===== config.mk =====
export PLATFORM = asap7
export DESIGN_NAME = swap_sequencer_flat
export DESIGN_NICKNAME = d
export VERILOG_FILES = /design/src/rtl/swap_sequencer_if.sv /design/src/rtl/swap_sequencer.sv /design/src/flat_wrapper.sv
export SDC_FILE = /design/constraint.sdc
export NUM_CORES = 1
export LEC_CHECK = 0
export BUFFER_PORTS_ARGS = -buffer_cell BUFx2_ASAP7_75t_R
export CORE_MARGIN = 1
export CORE_UTILIZATION = 55
export CORNER = BC
export CTS_BUF_LIST = BUFx2_ASAP7_75t_R
export DETAILED_ROUTE_END_ITERATION = 10
export GPL_ROUTABILITY_DRIVEN = 0
export PLACE_DENSITY = 0.84
export SLEW_MARGIN = 40
export SYNTH_ARGS = -nofsm -noshare
export SYNTH_HDL_FRONTEND = slang
export SYNTH_SLANG_ARGS = --single-unit

===== constraint.sdc =====
# times in ps, capacitances in fF
create_clock -name clock -period 370 [get_ports clock]
set_clock_uncertainty 5 [all_clocks]
set_input_delay 37 -clock clock [delete_from_list [all_inputs] [get_ports clock]]
set_output_delay 37 -clock clock [all_outputs]
set_load 10 [all_outputs]

===== src/rtl/swap_sequencer_if.sv =====
// Handshake bundle between swap_sequencer, the render engines and the swap logic.
// master: sequencer side; slave: engines/display side.
interface swap_sequencer_if #(
    parameter int NUM_STAGES = 2
) ();
    logic [NUM_STAGES-1:0] stage_start;
    logic [NUM_STAGES-1:0] stage_start_ack;
    logic [NUM_STAGES-1:0] stage_done;
    logic [NUM_STAGES-1:0] stage_done_ack;
    logic                  swap;
    logic                  swap_ack;

    modport master (
        output stage_start,
        output stage_done_ack,
        output swap,
        input  stage_start_ack,
        input  stage_done,
        input  swap_ack
    );

    modport slave (
        input  stage_start,
        input  stage_done_ack,
        input  swap,
        output stage_start_ack,
        output stage_done,
        output swap_ack
    );
endinterface


===== src/rtl/swap_sequencer.sv =====
// Frame sequencer: runs masked render stages in index order, then requests a swap.
// Ports: clock/reset, enable, stage_mask, timeout_limit, err_clear, bus (master), status.
module swap_sequencer #(
    parameter int NUM_STAGES  = 2,
    parameter int SYNC_STAGES = 2,
    parameter int TIMEOUT_W   = 16,
    parameter int FRAME_CNT_W = 16,
    localparam int CUR_W = (NUM_STAGES > 1) ? $clog2(NUM_STAGES) : 1
) (
    input  logic                   clock,
    input  logic                   reset,
    input  logic                   enable,
    input  logic [NUM_STAGES-1:0]  stage_mask,
    input  logic [TIMEOUT_W-1:0]   timeout_limit,
    input  logic                   err_clear,
    swap_sequencer_if.master       bus,
    output logic                   busy,
    output logic [CUR_W-1:0]       cur_stage,
    output logic [FRAME_CNT_W-1:0] frame_count,
    output logic                   timeout_err,
    output logic [CUR_W:0]         timeout_stage
);

    typedef enum logic [1:0] {IDLE, START, WAIT_DONE, SWAP} state_e;

    state_e                 state_q, state_d;
    logic [NUM_STAGES-1:0]  mask_q, mask_d;
    logic [CUR_W-1:0]       cur_q, cur_d;
    logic [TIMEOUT_W-1:0]   cnt_q, cnt_d;
    logic [FRAME_CNT_W-1:0] frame_q, frame_d;
    logic                   err_q, err_d;
    logic [CUR_W:0]         err_stage_q, err_stage_d;
    logic [NUM_STAGES-1:0]  start_q, start_d;
    logic                   swap_q, swap_d;
    logic [NUM_STAGES-1:0]  sync_q [SYNC_STAGES];
    logic [NUM_STAGES-1:0]  sync_d [SYNC_STAGES];
    logic [NUM_STAGES-1:0]  ack_r_q, ack_r_d;

    logic [NUM_STAGES-1:0]  done_ack;
    logic [NUM_STAGES-1:0]  done_edge;
    logic [CUR_W:0]         first;
    logic [CUR_W:0]         nxt;
    logic                   hit;
    logic                   fire;

    // {found, index} of the lowest set bit of m at or above index from.
    function automatic logic [CUR_W:0] first_set(
        input logic [NUM_STAGES-1:0] m,
        input int                    from
    );
        logic [CUR_W:0] res;
        res = '0;
        for (int i = NUM_STAGES - 1; i >= 0; i--) begin
            if (i >= from && m[i]) begin
                res = {1'b1, CUR_W'(i)};
            end
        end
        return res;
    endfunction

    assign done_ack  = sync_q[SYNC_STAGES-1];
    assign done_edge = done_ack & ~ack_r_q;

    always_comb begin
        state_d     = state_q;
        mask_d      = mask_q;
        cur_d       = cur_q;
        cnt_d       = cnt_q;
        frame_d     = frame_q;
        err_d       = err_q;
        err_stage_d = err_stage_q;
        start_d     = '0;
        swap_d      = 1'b0;
        fire        = 1'b0;

        sync_d[0] = bus.stage_done;
        for (int k = 1; k < SYNC_STAGES; k++) begin
            sync_d[k] = sync_q[k-1];
        end
        ack_r_d = done_ack;

        first = first_set(stage_mask, 0);
        nxt   = first_set(mask_q, int'(cur_q) + 1);
        hit   = (timeout_limit != '0) &&
                (cnt_q == timeout_limit - TIMEOUT_W'(1));

        if (err_clear) begin
            err_d       = 1'b0;
            err_stage_d = '0;
        end

        // Requests are registered from the current state, so they appear
        // one cycle after the state is entered and drop with the ack.
        unique case (state_q)
            IDLE: begin
                if (enable) begin
                    mask_d  = stage_mask;
                    cnt_d   = '0;
                    cur_d   = first[CUR_W-1:0];
                    state_d = first[CUR_W] ? START : SWAP;
                end
            end
            START: begin
                cnt_d = cnt_q + TIMEOUT_W'(1);
                if (bus.stage_start_ack[cur_q]) begin
                    cnt_d   = '0;
                    state_d = WAIT_DONE;
                end else if (hit) begin
                    fire = 1'b1;
                end else begin
                    start_d[cur_q] = 1'b1;
                end
            end
            WAIT_DONE: begin
                cnt_d = cnt_q + TIMEOUT_W'(1);
                if (done_edge[cur_q]) begin
                    cnt_d = '0;
                    if (nxt[CUR_W]) begin
                        cur_d   = nxt[CUR_W-1:0];
                        state_d = START;
                    end else begin
                        state_d = SWAP;
                    end
                end else if (hit) begin
                    fire = 1'b1;
                end
            end
            SWAP: begin
                cnt_d = cnt_q + TIMEOUT_W'(1);
                if (bus.swap_ack) begin
                    frame_d = frame_q + FRAME_CNT_W'(1);
                    cnt_d   = '0;
                    if (enable) begin
                        mask_d  = stage_mask;
                        cur_d   = first[CUR_W-1:0];
                        state_d = first[CUR_W] ? START : SWAP;
                    end else begin
                        cur_d   = '0;
                        state_d = IDLE;
                    end
                end else if (hit) begin
                    fire = 1'b1;
                end else begin
                    swap_d = 1'b1;
                end
            end
            default: state_d = IDLE;
        endcase

        // First timeout is kept unless cleared in this same cycle.
        if (fire) begin
            state_d = IDLE;
            cur_d   = '0;
            cnt_d   = '0;
            err_d   = 1'b1;
            if (!err_q || err_clear) begin
                err_stage_d = (state_q == SWAP) ?
                    {1'b1, {CUR_W{1'b0}}} : {1'b0, cur_q};
            end
        end
    end

    always_ff @(posedge clock) begin
        if (reset) begin
            state_q     <= IDLE;
            mask_q      <= '0;
            cur_q       <= '0;
            cnt_q       <= '0;
            frame_q     <= '0;
            err_q       <= 1'b0;
            err_stage_q <= '0;
            start_q     <= '0;
            swap_q      <= 1'b0;
            ack_r_q     <= '0;
            for (int k = 0; k < SYNC_STAGES; k++) begin
                sync_q[k] <= '0;
            end
        end else begin
            state_q     <= state_d;
            mask_q      <= mask_d;
            cur_q       <= cur_d;
            cnt_q       <= cnt_d;
            frame_q     <= frame_d;
            err_q       <= err_d;
            err_stage_q <= err_stage_d;
            start_q     <= start_d;
            swap_q      <= swap_d;
            ack_r_q     <= ack_r_d;
            for (int k = 0; k < SYNC_STAGES; k++) begin
                sync_q[k] <= sync_d[k];
            end
        end
    end

    assign bus.stage_start    = start_q;
    assign bus.stage_done_ack = done_ack;
    assign bus.swap           = swap_q;
    assign busy               = (state_q != IDLE);
    assign cur_stage          = cur_q;
    assign frame_count        = frame_q;
    assign timeout_err        = err_q;
    assign timeout_stage      = err_stage_q;

endmodule


===== src/flat_wrapper.sv =====
// flat-port wrapper written by rule: the top's interface ports become plain ports
module swap_sequencer_flat 
#(
    parameter int NUM_STAGES  = 2,
    parameter int SYNC_STAGES = 2,
    parameter int TIMEOUT_W   = 16,
    parameter int FRAME_CNT_W = 16,
    localparam int CUR_W = (NUM_STAGES > 1) ? $clog2(NUM_STAGES) : 1
)
  (clock, reset, enable, stage_mask, timeout_limit, err_clear, busy, cur_stage, frame_count, timeout_err, timeout_stage, bus_stage_start, bus_stage_done_ack, bus_swap, bus_stage_start_ack, bus_stage_done, bus_swap_ack);
  swap_sequencer_if #(.NUM_STAGES(NUM_STAGES)) bus_i ();
  input  logic clock;
  input  logic reset;
  input  logic enable;
  input  logic [NUM_STAGES-1:0] stage_mask;
  input  logic [TIMEOUT_W-1:0] timeout_limit;
  input  logic err_clear;
  output logic busy;
  output logic [CUR_W-1:0] cur_stage;
  output logic [FRAME_CNT_W-1:0] frame_count;
  output logic timeout_err;
  output logic [CUR_W:0] timeout_stage;
  output wire logic [$bits(bus_i.stage_start)-1:0] bus_stage_start;
  output wire logic [$bits(bus_i.stage_done_ack)-1:0] bus_stage_done_ack;
  output wire logic [$bits(bus_i.swap)-1:0] bus_swap;
  input wire logic [$bits(bus_i.stage_start_ack)-1:0] bus_stage_start_ack;
  input wire logic [$bits(bus_i.stage_done)-1:0] bus_stage_done;
  input wire logic [$bits(bus_i.swap_ack)-1:0] bus_swap_ack;
  assign bus_stage_start = bus_i.stage_start;
  assign bus_stage_done_ack = bus_i.stage_done_ack;
  assign bus_swap = bus_i.swap;
  assign bus_i.stage_start_ack = bus_stage_start_ack;
  assign bus_i.stage_done = bus_stage_done;
  assign bus_i.swap_ack = bus_swap_ack;
  swap_sequencer #(.NUM_STAGES(NUM_STAGES), .SYNC_STAGES(SYNC_STAGES), .TIMEOUT_W(TIMEOUT_W), .FRAME_CNT_W(FRAME_CNT_W)) u_core (.clock(clock), .reset(reset), .enable(enable), .stage_mask(stage_mask), .timeout_limit(timeout_limit), .err_clear(err_clear), .bus(bus_i), .busy(busy), .cur_stage(cur_stage), .frame_count(frame_count), .timeout_err(timeout_err), .timeout_stage(timeout_stage));
endmodule

===== asap7_excerpts/config.mk =====
# Some lines of asap7/config.mk
# The design's config.mk overrides what is set with ?=.
export DONT_USE_CELLS          = *x1p*_ASAP7* *xp*_ASAP7*
export DONT_USE_CELLS          += SDF* ICG*
export IO_PLACER_H             ?= M4
export IO_PLACER_V             ?= M5
export PLACE_DENSITY ?= 0.60
export MIN_ROUTING_LAYER       ?= M2
export MIN_CLK_ROUTING_LAYER   ?= M4
export MAX_ROUTING_LAYER       ?= M7

===== asap7_excerpts/tech.lef =====
# Some lines of asap7/lef/asap7_tech_1x_201209.lef
LAYER M2
  TYPE ROUTING ;
  DIRECTION HORIZONTAL ;
  WIDTH 0.018 ;
  PITCH 0.045 0.036 ;
END M2
LAYER M3
  TYPE ROUTING ;
  DIRECTION VERTICAL ;
  PITCH 0.036 ;
  WIDTH 0.018 ;
END M3
LAYER M4
  TYPE ROUTING ;
  DIRECTION HORIZONTAL ;
  PITCH 0.048 ;
  WIDTH 0.024 ;
END M4
LAYER M5
  TYPE ROUTING ;
  DIRECTION VERTICAL ;
  PITCH 0.048 ;
  WIDTH 0.024 ;
END M5
LAYER M6
  TYPE ROUTING ;
  DIRECTION HORIZONTAL ;
  PITCH 0.064 ;
  WIDTH 0.032 ;
END M6
LAYER M7
  TYPE ROUTING ;
  DIRECTION VERTICAL ;
  PITCH 0.064 ;
  WIDTH 0.032 ;
  TYPE ROUTING ;
  DIRECTION VERTICAL ;
END M7
# Some lines of asap7/lef/asap7sc7p5t_28_R_1x_220121a.lef
SITE asap7sc7p5t
  CLASS CORE ;
  SIZE 0.054 BY 0.270 ;
END asap7sc7p5t

===== asap7_excerpts/setRC.tcl =====
# Some lines of asap7/setRC.tcl
# kohm/um and fF/um, for estimates until the routed wires are extracted.
set_layer_rc -layer M2 -resistance 4.62311E-02 -capacitance 1.84542E-01
set_layer_rc -layer M3 -resistance 3.63251E-02 -capacitance 1.53955E-01
set_layer_rc -layer M4 -resistance 2.03083E-02 -capacitance 1.89434E-01
set_layer_rc -layer M5 -resistance 1.93005E-02 -capacitance 1.71593E-01
set_layer_rc -layer M6 -resistance 1.18619E-02 -capacitance 1.76146E-01
set_layer_rc -layer M7 -resistance 1.25311E-02 -capacitance 1.47030E-01
set_wire_rc -signal -resistance 3.23151E-02 -capacitance 1.73323E-01
set_wire_rc -clock -resistance 5.13971E-02 -capacitance 1.44549E-01

===== asap7_excerpts/cells.lib =====
/* Excerpt of the cell library that the flow read, with its values unchanged. It holds, for a
   selection of cell families, the type with the most instances after synthesis (run 1). It also
   covers part of the worst setup path after layout (run 1). Some of that path's arcs have their
   delay table, in full. Units and nominal conditions, the same in each file, are given once.
   Everything else is left out. */
/* asap7/lib/NLDM/asap7sc7p5t_INVBUF_RVT_FF_nldm_220122.lib.gz */
library (asap7sc7p5t_INVBUF_RVT_FF_nldm_211120) {
  delay_model : table_lookup;
  capacitive_load_unit (1,ff);
  leakage_power_unit : "1pW";
  time_unit : "1ps";
  voltage_unit : "1V";
  nom_temperature : 0;
  nom_voltage : 0.77;
  operating_conditions (PVT_0P77V_0C) {
    process : 1;
    temperature : 0;
    voltage : 0.77;
  }
  cell (INVx1_ASAP7_75t_R) {
    area : 0.04374;
    leakage_power () {
      value : 32.6162;
    }
    pin (Y) {
      direction : output;
      function : "!A";
    }
    pin (A) {
      direction : input;
      capacitance : 0.683716;
    }
  }
}
/* asap7/lib/NLDM/asap7sc7p5t_SIMPLE_RVT_FF_nldm_211120.lib.gz */
library (asap7sc7p5t_SIMPLE_RVT_FF_nldm_250407) {
  lu_table_template (delay_template_7x7) {
    variable_1 : input_net_transition;
    variable_2 : total_output_net_capacitance;
  }
  cell (AND3x1_ASAP7_75t_R) {
    area : 0.08748;
    cell_leakage_power : 64.4823;
    leakage_power () {
      value : 64.4823;
    }
    pin (Y) {
      direction : output;
      function : "(A * B * C)";
    }
    pin (A) {
      direction : input;
      capacitance : 0.653322;
    }
    pin (B) {
      direction : input;
      capacitance : 0.612447;
    }
    pin (C) {
      direction : input;
      capacitance : 0.645417;
    }
  }
  cell (AND3x2_ASAP7_75t_R) {
    area : 0.10206;
    pin (Y) {
      direction : output;
      function : "(A * B * C)";
      timing () {
        related_pin : "C";
        timing_sense : positive_unate;
        timing_type : combinational;
        cell_rise (delay_template_7x7) {
          index_1 ("5, 10, 20, 40, 80, 160, 320");
          index_2 ("1.44, 2.88, 5.76, 11.52, 23.04, 46.08, 92.16");
          values ( \
            "20.8595, 23.7911, 28.6501, 37.0738, 52.7043, 83.2407, 144.086", \
            "21.5565, 24.4839, 29.3456, 37.7633, 53.3973, 83.9436, 144.774", \
            "22.8341, 25.763, 30.6164, 39.0352, 54.6688, 85.2211, 146.055", \
            "24.8464, 27.8319, 32.7705, 41.267, 56.9442, 87.4818, 148.321", \
            "27.9655, 31.0326, 36.036, 44.6269, 60.4475, 91.0697, 151.908", \
            "32.5601, 35.8158, 40.9738, 49.7267, 65.5362, 96.2103, 157.218", \
            "38.5549, 42.1204, 47.6565, 56.7682, 72.9357, 103.655, 164.643" \
          );
        }
      }
    }
    pin (A) {
      direction : input;
      capacitance : 0.654126;
    }
    pin (B) {
      direction : input;
      capacitance : 0.612335;
    }
    pin (C) {
      direction : input;
      capacitance : 0.645518;
    }
  }
  cell (OR3x1_ASAP7_75t_R) {
    area : 0.08748;
    cell_leakage_power : 72.8067;
    leakage_power () {
      value : 72.8067;
    }
    pin (Y) {
      direction : output;
      function : "(A) + (B) + (C)";
    }
    pin (A) {
      direction : input;
      capacitance : 0.653695;
    }
    pin (B) {
      direction : input;
      capacitance : 0.613187;
    }
    pin (C) {
      direction : input;
      capacitance : 0.646268;
    }
  }
}
/* asap7/lib/NLDM/asap7sc7p5t_SEQ_RVT_FF_nldm_220123.lib */
library (asap7sc7p5t_SEQ_RVT_FF_nldm_220123) {
  lu_table_template (delay_template_7x7) {
    variable_1 : input_net_transition;
    variable_2 : total_output_net_capacitance;
  }
  cell (DFFHQNx1_ASAP7_75t_R) {
    area : 0.2916;
    leakage_power () {
      value : 150.698;
    }
    pin (QN) {
      direction : output;
      function : "IQN";
      timing () {
        related_pin : "CLK";
        timing_sense : non_unate;
        timing_type : rising_edge;
        cell_fall (delay_template_7x7) {
          index_1 ("5, 10, 20, 40, 80, 160, 320");
          index_2 ("0.72, 1.44, 2.88, 5.76, 11.52, 23.04, 46.08");
          values ( \
            "32.221, 35.789, 41.5655, 50.4255, 65.2031, 92.4605, 145.878", \
            "33.746, 37.3171, 43.095, 51.954, 66.7169, 93.9906, 147.409", \
            "36.461, 40.0331, 45.8049, 54.6668, 69.46, 96.7046, 150.123", \
            "40.3932, 43.9543, 49.7248, 58.5865, 73.3693, 100.627, 154.045", \
            "45.564, 49.1282, 54.8955, 63.7651, 78.5317, 105.809, 159.231", \
            "52.3004, 55.8437, 61.6145, 70.4879, 85.2735, 112.537, 165.966", \
            "60.604, 64.1543, 69.9242, 78.7897, 93.5819, 120.861, 174.31" \
          );
        }
      }
    }
    pin (CLK) {
      direction : input;
      capacitance : 0.52201;
    }
    pin (D) {
      direction : input;
      capacitance : 0.62135;
    }
    ff (IQN,IQNN) {
      clocked_on : "CLK";
      next_state : "!D";
    }
  }
}

# Word level (Yosys, flattened, before mapping)
# Memories as Yosys holds them, arrays and structs flattened.
# Cells that the tools add are included.
totals:
  reg_bits: 45
  latchBits: 0
  ramBits: 4
  rom_bits: 0
  in_bits: 27
  output_inout_bits: 26
  elab_cells: 102
  mem_count: 1
op_classes:
  addsub: 4
  multipliers: 0
  div: 0
  magnitude_cmp: 4
  n_eq_ne: 9
  shift: 0
  mux: 49
  n_bitwise: 6
  n_reduce_logical: 19
memory_table:
  columns: ["name", "depth", "word_bits", "rd", "rd_ports_with_merged_regs", "wr", "line_no", "text"]
  rows:
  - ["u_core.sync_q", 2, 2, 2, 0, 2, "swap_sequencer.sv:35", "logic [NUM_STAGES-1:0] sync_q [SYNC_STAGES];"]
op_table:
  columns: ["cell", "count"]
  rows:
  - ["two-way mux 16 bit", 4]
  - ["one-hot mux 16 bit (4 select lines)", 1]
  - ["two-way mux 2 bit", 19]
  - ["adder 16 x 1 -> 16 bit (second input constant)", 2]
  - [">= comparator 1 x 32 -> 1 bit (first input constant)", 1]
  - [">= comparator 2 x 32 -> 1 bit (first input constant)", 1]
  - ["two-way mux 1 bit", 20]
  - ["equality test 16 bit", 1]
  - ["nonzero test 16 bit", 1]
  - ["subtractor 16 x 1 -> 16 bit (second input constant)", 1]
  - ["one-hot mux 2 bit (4 select lines)", 1]
  - ["inequality test 2 x 1 -> 1 bit (second input constant)", 3]
  - ["one-hot mux 1 bit (3 select lines)", 2]
  - ["nonzero test 2 bit", 3]
  - ["AND reduction 5 bit", 1]
  - ["equality test 2 bit (second input constant)", 2]
  - ["logical AND 1 bit", 4]
  - ["inequality test 2 bit (second input constant)", 2]
  - ["one-hot mux 2 bit (2 select lines)", 1]
  - ["AND reduction 2 bit", 2]
  - ["AND reduction 4 bit", 1]
  - ["OR reduction 4 bit", 1]
  - ["nonzero test 3 bit", 1]
  - ["OR reduction 3 bit", 1]
  - ["13 further kinds", 15]

# Depth between registers and ports, before layout
# Gate-level depths: netlist (run 1).
logic_depth:
  depth_word: 8
  depth_mapped: 10
  ltp_nobuf: 7

# Worst setup path before layout (run 1)
# OpenSTA, ideal clock, no wires.
synth_timing:
  path_kind: "register -> register"
  startpoint: "register u_core.state_q[1]"
  endpoint: "register u_core.cnt_q[12]"
  setup_time_ps: 15.2
  arrival_time_ps: 272.8
  required_time_ps: 349.8
  setup_slack_ps: 77.0
  stages_incl_launch_ff: 10
  path_buffers: 2
  synth_period_minus_slack_ps: 293.0
  path_cell_list: "DFFHQNx1 -> BUFx4f -> NAND2x2 -> NOR2x2 -> OR5x1 -> OR5x1 -> BUFx3 -> OR4x1 -> XNOR2x2 -> AND3x2"
synth_between:
  elab_chain_len: 3
  elab_cells_between_ends: 8
  cone_classes: "4 x eq/ne; 2 x mux; 2 x reduce/logical"
synth_rtl:
  columns: ["item", "line_no", "text"]
  rows:
  - ["from (decl)", "swap_sequencer.sv:26", "state_e state_q, state_d;"]
  - ["from (signal assigned)", "swap_sequencer.sv:179", "state_q <= state_d;"]
  - ["equality test 2 bit / equality test 2 x 1 -> 1 bit (equally long branches)", "swap_sequencer.sv:94", "unique case (state_q)"]
  - ["one-hot mux 1 bit (3 select lines)", "swap_sequencer.sv:94", null]
  - ["OR reduction 2 bit (no source line)", null, null]
  - ["to (signal assigned)", "swap_sequencer.sv:182", "cnt_q <= cnt_d;"]
  - ["to (decl)", "swap_sequencer.sv:29", "logic [TIMEOUT_W-1:0] cnt_q, cnt_d;"]
# Several ways; a longest one is shown, not always the timed one.
# A chain may end at the register's enable or synchronous reset.

# Final worst setup path (run 1)
layout_timing:
  startpoint: "register u_core.state_q[0]"
  endpoint: "register u_core.cnt_q[12]"
# The elaborated chain is that of the path after synthesis.

# Cells and area after synthesis (run 1), for the excerpt's cell types
synth_cells_by_type:
  columns: ["cell_type", "count", "total_area_um2"]
  rows:
  - ["DFFHQNx1", 48, 13.997]
  - ["INVx1", 45, 1.968]
  - ["AND3x1", 25, 2.187]
  - ["OR3x1", 23, 2.012]
  - ["AND3x2", 8, 0.816]
  - ["types not in the excerpt (37)", 196, 22.439]
  - ["all cells", 345, 43.419]

# Cell delays on the worst setup path of the routed design (run 1)
# With extracted wires. A load is pins plus wire; the timer also models wire resistance, so a delay can differ from the table's value at that load.
layout_path_start:
  path_kind: "register -> register"
  launch_clk_at_ps: 40.3
layout_path_arcs:
  columns: ["cell_type", "pins", "edges", "wire_delay_in_ps", "in_slew_ps", "load_fF", "arc_delay_ps", "out_arrival_ps"]
  rows:
  - ["DFFHQNx1", "CLK->QN", "rise->fall", 0.0, 30.0, 7.68, 61.2, 101.6]
  - ["NAND2x2", "B->Y", "fall->rise", 0.7, 49.3, 4.13, 21.0, 123.3]
  - ["NOR2x2", "B->Y", "rise->fall", 0.6, 26.0, 6.84, 18.2, 142.0]
  - ["OR5x1", "E->Y", "fall->fall", 0.5, 25.2, 4.81, 48.0, 190.5]
  - ["OR5x1", "E->Y", "fall->fall", 0.9, 34.5, 6.00, 52.4, 243.8]
  - ["OR4x1", "D->Y", "fall->fall", 1.2, 39.8, 2.81, 37.5, 282.6]
  - ["XNOR2x2", "B->Y", "fall->rise", 0.2, 21.4, 0.81, 23.6, 306.4]
  - ["AND3x2", "C->Y", "rise->rise", 0.1, 7.1, 0.67, 19.6, 326.0]
layout_capture:
  arrival_time_ps: 326.1
  required_time_ps: 398.4
  setup_slack_ps: 72.3

==> flow_metrics.tcl, run 1 <==
set metrics [dict create \
    outcome "completed" \
    dp_hpwl_um 604 \
    nNetsFinal 419 \
    finalCriticalPeriod_ps 298 \
    drive_above_1_share_pct 37.4 \
    critPathMaxFanout 8 \
    port-buffer-count 52 \
    coreArea_um2 76.5 \
    clkTransAtPathRegs_ps 30 \
    final_area_um2 48.4 \
    fin_util_pct 63.3 \
    grt.overflow.total 0 \
    clock_latency_ps 42 \
    power_density_nw_per_um2 10200 \
    critical_path_class "reg -> reg" \
    wl_um 751 \
    ir_drop_mv 2.52 \
    whs_endpoint "u_core.sync_q[0][2]" \
    p_leak_uw 0.0305 \
    fin_crit_sh_pct 80.5 \
    required_ps 398 \
    rr_worst_depth 7 \
    cts.sinks 48 \
    placed_area_um2 47.7 \
    dieHeight_um 10.9 \
    hp-class "in -> reg" \
    track_usage_pct 7.85 \
    area_growth_pct 11.6 \
    drc 0 \
    synth_seq_cells 48 \
    dieArea_um2 118 \
    holdWs_ps 4.47 \
    crit_arrival_ps 326 \
    layout_common_cells "60 x BUFx2, 48 x DFFHQNx1, 45 x INVx1, 25 x AND3x1, 23 x OR3x1" \
    pin_count 53 \
    vias 3117 \
    relSlewSlack_pct 68.2 \
    synthesis.area_um2 43.4 \
    worstReg2RegStart "u_core.state_q[0]" \
    ant_nets 0 \
    fin_ws_ps 72.3 \
    cts_root_buf "BUFx2" \
    start_kind "flop" \
    place_ws_ps 73.2 \
    cts_setup_buffers 0 \
    initial_core_util_pct 56.7 \
    synth_cell_type_count 42 \
    fmax_mhz 3360 \
    viasPerCell 6.82 \
    htreeDepth 2 \
    min_from "reset" \
    diodes 0 \
    firstDrtPassIters 4 \
    yosysWarnings 1 \
    tns_ps 0 \
    hold_depth 2 \
    avgRoutedWirePerCell_um 1.64 \
    cts_hold_buf 2 \
    cts_tree "done" \
    endpoint_kind "flop" \
    grt_max_degree 38 \
    fill_cells 419 \
    seq_area_frac_synth_pct 32.2 \
    drv_slew 0 \
    r2r-end "u_core.cnt_q[12]" \
    rsz0062_at_grt "false" \
    tightest_slew_ps 102 \
    rrSetupSlack_ps 72 \
    synth_fp_nets 372 \
    setup_viol 0 \
    die_w_um 10.9 \
    cts_resized 0 \
    cap_violations 0 \
    hold_viol 0 \
    final_common_cell "BUFx2" \
    cts_buffers 5 \
    drt_iter0_drc 47 \
    syn_avg_cell_area_um2 0.126 \
    grt_pass1_wl_mm 1.25 \
    clk_path_buf_depth 2 \
    rows 32 \
    synthCells 345 \
    first_global_vias 2960 \
]
## metal layers
metal / vias to the layer above / wire [µm] / GRT usage [%]
M7: - / 0 / 0
M6: 0 / 0 / 0
M5: 0 / 35 / 2.78
M4: 45 / 51 / 2.31
M3: 157 / 378 / 16.5
M2: 1638 / 284 / 16.5
M1: 1277 / - / -
## worst max-delay path by stage
stage	start	end	cells past startpoint
after floorplan	u_core.state_q[1]	u_core.cnt_q[12]	9
after global placement	timeout_limit[2]	u_core.cur_stage	8
after detailed placement	u_core.state_q[0]	u_core.cnt_q[12]	7
after CTS	u_core.state_q[0]	u_core.cnt_q[12]	7
after global routing	u_core.state_q[0]	u_core.cnt_q[12]	7
final	u_core.state_q[0]	u_core.cnt_q[12]	7
## logic make-up after synthesis
group	share of synthesized area [%]
buffers and inverters	7.79
xor gates and xnor gates	12.3
and+or+nand+nor	33.9
AOI/OAI and AO/OA	13.8
DFF	32.2
## flip-flops by register name, indices dropped and copies added, names as in the netlist
name / flops
u_core.cnt_q: 16
u_core.frame_count: 16
u_core.sync_q: 4
u_core.ack_r_q: 2
u_core.bus.stage_start: 2
u_core.state_q: 2
u_core.timeout_stage: 2
u_core.bus.swap: 1
u_core.cur_stage: 1
u_core.mask_q: 1
u_core.timeout_err: 1
## stage by stage
stage / total power [µW] / cells
floorplan: 401 / 345
global placement: 413 / 447
detailed placement: 416 / 447
CTS: 495 / 457
global route: 510 / 457
finish: 495 / 457
## synth_stat cells
| cell type | instances | area, µm² |
|---|---|---|
| DFFHQNx1 | 48 | 14.0 |
| INVx1 | 45 | 1.97 |
| AND3x1 | 25 | 2.19 |
| OR3x1 | 23 | 2.01 |
| NAND2x1 | 17 | 1.49 |
| XOR2x2 | 17 | 2.73 |
| OAI21x1 | 15 | 1.75 |
| AND2x2 | 14 | 1.22 |
| XNOR2x2 | 14 | 2.25 |
| AO21x1 | 13 | 1.14 |
| OR4x1 | 13 | 1.33 |
| NOR2x1 | 11 | 0.962 |
| AND4x1 | 10 | 1.02 |
| OR2x2 | 10 | 0.875 |
| OR5x1 | 9 | 1.05 |
| AND3x2 | 8 | 0.816 |
| BUFx2 | 7 | 0.510 |
| AOI21x1 | 5 | 0.583 |
| OA21x2 | 5 | 0.510 |
| OA211x2 | 4 | 0.467 |
| BUFx6f | 3 | 0.437 |
| NAND3x1 | 3 | 0.481 |
| AND2x4 | 2 | 0.292 |
| BUFx3 | 2 | 0.175 |
| BUFx4f | 2 | 0.233 |
| OA31x2 | 2 | 0.437 |
| OR3x2 | 2 | 0.204 |
| OR4x2 | 2 | 0.233 |
| AND5x1 | 1 | 0.117 |
| AO221x1 | 1 | 0.146 |
| AO22x1 | 1 | 0.131 |
| AO32x1 | 1 | 0.117 |
| AO33x2 | 1 | 0.146 |
| AOI211x1 | 1 | 0.175 |
| INVx2 | 1 | 0.0583 |
| NAND2x2 | 1 | 0.146 |
| NOR2x2 | 1 | 0.146 |
| NOR3x1 | 1 | 0.160 |
| OA221x2 | 1 | 0.233 |
| OAI22x1 | 1 | 0.146 |
| XNOR2x1 | 1 | 0.175 |
| XOR2x1 | 1 | 0.175 |
## layout make-up
type	count	area (µm²)	area share, %
inverters	46	2.03	4.18
multi-input cells	237	26.0	53.8
well taps	64	1.87	3.85
flip-flops and latches	48	14.0	28.9
repair buffers	54	3.94	8.13
clock inverters	2	0.131	0.271
clock buffers	6	0.437	0.903
## power by group
part | total, µW | internal (µW) | switching, µW | leakage (µW)
clock | 86.4 | 24.4 | 62.0 | 0.000342
combinational | 180 | 77.4 | 102 | 0.0223
sequential | 229 | 213 | 16.4 | 0.00788
total | 495 | 315 | 181 | 0.0305
## critical path, stage by stage, from the launching register on
cell and delay [ps]:
DFFHQNx1 61, NAND2x2 21, NOR2x2 18, OR5x1 48
OR5x1 52, OR4x1 38, XNOR2x2 24, AND3x2 20
No activity file was read; power rests on OpenSTA's default activity.
==> run 2: changes to the inputs <==
--- a/config.mk
+++ b/config.mk
@@ -5,14 +5,15 @@
 export SDC_FILE = /design/constraint.sdc
 export NUM_CORES = 1
 export LEC_CHECK = 0
+export ABC_AREA = 1
 export BUFFER_PORTS_ARGS = -buffer_cell BUFx2_ASAP7_75t_R
 export CORE_MARGIN = 1
-export CORE_UTILIZATION = 55
+export CORE_UTILIZATION = 54
 export CORNER = BC
 export CTS_BUF_LIST = BUFx2_ASAP7_75t_R
 export DETAILED_ROUTE_END_ITERATION = 10
 export GPL_ROUTABILITY_DRIVEN = 0
-export PLACE_DENSITY = 0.84
+export PLACE_DENSITY = 0.85
 export SLEW_MARGIN = 40
 export SYNTH_ARGS = -nofsm -noshare
 export SYNTH_HDL_FRONTEND = slang
==> constraint.sdc (replaced) <==
# times in ps, capacitances in fF
create_clock -name clock -period 240 [get_ports clock]
set_clock_uncertainty 5 [all_clocks]
set_input_delay 24 -clock clock [delete_from_list [all_inputs] [get_ports clock]]
set_output_delay 24 -clock clock [all_outputs]
set_load 10 [all_outputs]
==> flow_metrics.tcl, run 2 <==
set metrics [dict create \
    drc 0 \
    layout_common_cells "79 x INVx1, 74 x NOR2x1, 64 x BUFx2, 60 x BUFx3, 47 x DFFHQNx1" \
    synthCells 442 \
    track_usage_pct 8.58 \
    fmax_mhz 4300 \
    final_common_cell "INVx1" \
    drive_above_1_share_pct 38.1 \
    seqPwrFrac_pct 38.3 \
    tightest_slew_ps 79.4 \
    htreeDepth 2 \
    grt.overflow.total 0 \
    outcome "completed" \
    crit_arrival_ps 264 \
    critical_path_class "reg -> reg" \
    dp_hpwl_um 769 \
    ant_nets 0 \
    rows 35 \
    ir_drop_mv 5.89 \
    p_total_uw 916 \
    rrSetupSlack_ps 7 \
    worstReg2RegStart "u_core.state_q[1]" \
    viasPerCell 6.05 \
    nNetsFinal 588 \
    p_leak_uw 0.0419 \
    grt_max_degree 25 \
    vias 3815 \
    r2r-end "u_core.cnt_q[7]" \
    tns_ps 0 \
    area_growth_pct 23.0 \
    synth_fp_nets 469 \
    fin_crit_sh_pct 96.9 \
    setup_viol 0 \
    syn_avg_cell_area_um2 0.117 \
    clk_path_buf_depth 2 \
    hp-class "in -> reg" \
    die_w_um 11.8 \
    dieArea_um2 139 \
    required_ps 272 \
    rr_worst_depth 10 \
    whs_endpoint "u_core.frame_count[0]" \
    fill_cells 448 \
    power.share.switching_pct 40.2 \
    synth_top_area_share_pct 27.0 \
    clock_power_share_pct 14.6 \
    relSlewSlack_pct 75.2 \
    firstDrtPassIters 2 \
    hold_viol 0 \
    first_global_vias 3837 \
    synth-main-ff-cell "DFFHQNx1" \
    wl_um 937 \
    endpoint_kind "flop" \
    yosysWarnings 1 \
    synth_cell_type_count 30 \
    power_density_nw_per_um2 14400 \
    synth_seq_cells 48 \
    clock_latency_ps 42 \
    avgRoutedWirePerCell_um 1.48 \
    cts_root_buf "BUFx2" \
    fin_util_pct 69.3 \
    synthesis.area_um2 51.8 \
    intPower_uw 548 \
    seq_area_frac_synth_pct 27.0 \
    cap_violations 0 \
    hold_depth 3 \
    drt_iter0_drc 55 \
    grt_pass1_wl_mm 1.59 \
    holdWs_ps 0.182 \
    cts.sinks 48 \
    synth_common_cells "82 x INVx1, 74 x NOR2x1, 48 x DFFHQNx1, 44 x NAND2x1, 24 x XOR2x2" \
    wl_m2_um 330 \
    start_kind "flop" \
    min_from "bus_swap_ack" \
    m4_length_um 72 \
    diodes 0 \
    cts_tree "done" \
    critPathMaxFanout 14 \
    async_reset_ff_share_pct 0 \
    coreArea_um2 91.9 \
    rsz0062_at_grt "false" \
    initial_core_util_pct 56.4 \
    finalCriticalPeriod_ps 233 \
    dieHeight_um 11.8 \
    synth_most_common_cell "INVx1" \
    ys_top_cells_by_area "DFFHQNx1 27%, NOR2x1 13%, NAND2x1 7.4%" \
    pin_count 53 \
    clkTransAtPathRegs_ps 33 \
    cts_buffers 5 \
    p_switching_uw 369 \
    wl_m3_um 505 \
    port-buffer-count 52 \
    synth_largest_area_cell "DFFHQNx1" \
    pwr-share-comb_pct 47.1 \
    drv_slew 0 \
]
## run 2: repair_timing
action	in CTS	in global routing
setup buffers	0	5
cloned	1	0
hold buffers	7	0
resized for setup	0	2
pin swaps	1	2
setup endpoints to repair	2	23
hold endpoints to repair	8	0
## run 2: worst max-delay path by stage
stage | start | endpoint | slack [ps] | depth (start not counted)
after floorplan | timeout_limit[1] | u_core.cnt_q[0] | -16 | 11
after global placement | timeout_limit[5] | u_core.cnt_q[11] | -14 | 11
after detailed placement | timeout_limit[5] | u_core.cnt_q[11] | -19 | 11
after CTS | u_core.cnt_q[1] | u_core.cnt_q[1] | 3 | 8
after global routing | u_core.cnt_q[1] | u_core.cnt_q[11] | 0.2 | 9
final | u_core.state_q[1] | u_core.cnt_q[7] | 7 | 10
## run 2: cell families (layout without fill, tap and decap cells)
kind of cell	after synthesis	count (layout)	share of synthesized area, %
simple gates	204	205	40.4
buf+inv	92	210	8.59
compound gates	67	67	14.3
flops	48	48	27.0
xor+xnor	31	31	9.66
## run 2: metrics by stage
stage          area, µm²  worst slack [ps]  cells
6_report            63.7              7.46    631
5_1_grt             63.7             0.243    631
4_1_cts             63.2              3.03    626
3_5_place_dp        62.0             -19.5    611
3_3_place_gp        62.0             -13.6    611
2_1_floorplan       52.1             -16.2    442
## run 2: power by group through the flow
stage	Combinational, µW	Clock [µW]	Sequential [µW]
floorplan	322	0	359
global placement	407	0	363
detailed placement	411	0	363
CTS	417	132	351
global route	447	140	352
finish	432	134	351
## run 2: layer usage
metal	up-vias	part of all wire [%]	GRT usage, %
M4	32	7.7	2.15
M1	1623	-	-
M7	-	0	0
M6	0	0	0
M3	158	54	19.9
M5	0	3.1	1.93
M2	2002	35	17.2
## run 2: layout make-up
class	instances	area, µm²	share of cell area (%)
clock inverter	2	0.146	0.229
timing repair buffer	120	9.70	15.2
multi-input combinational	303	33.7	52.9
inverter	83	3.70	5.82
clock buffer	5	0.365	0.573
sequential	48	14.0	22.0
tap	70	2.04	3.21
## run 2: critical path, cell delays in order, from the launching register on
cell,delay (ps)
DFFHQNx1,51
BUFx3,19
NOR2x1,16
OAI21x1,11
OA21x2,19
INVx1,9
NOR2x1,12
INVx2,18
BUFx6f,20
AO32x1,21
AND3x2,20
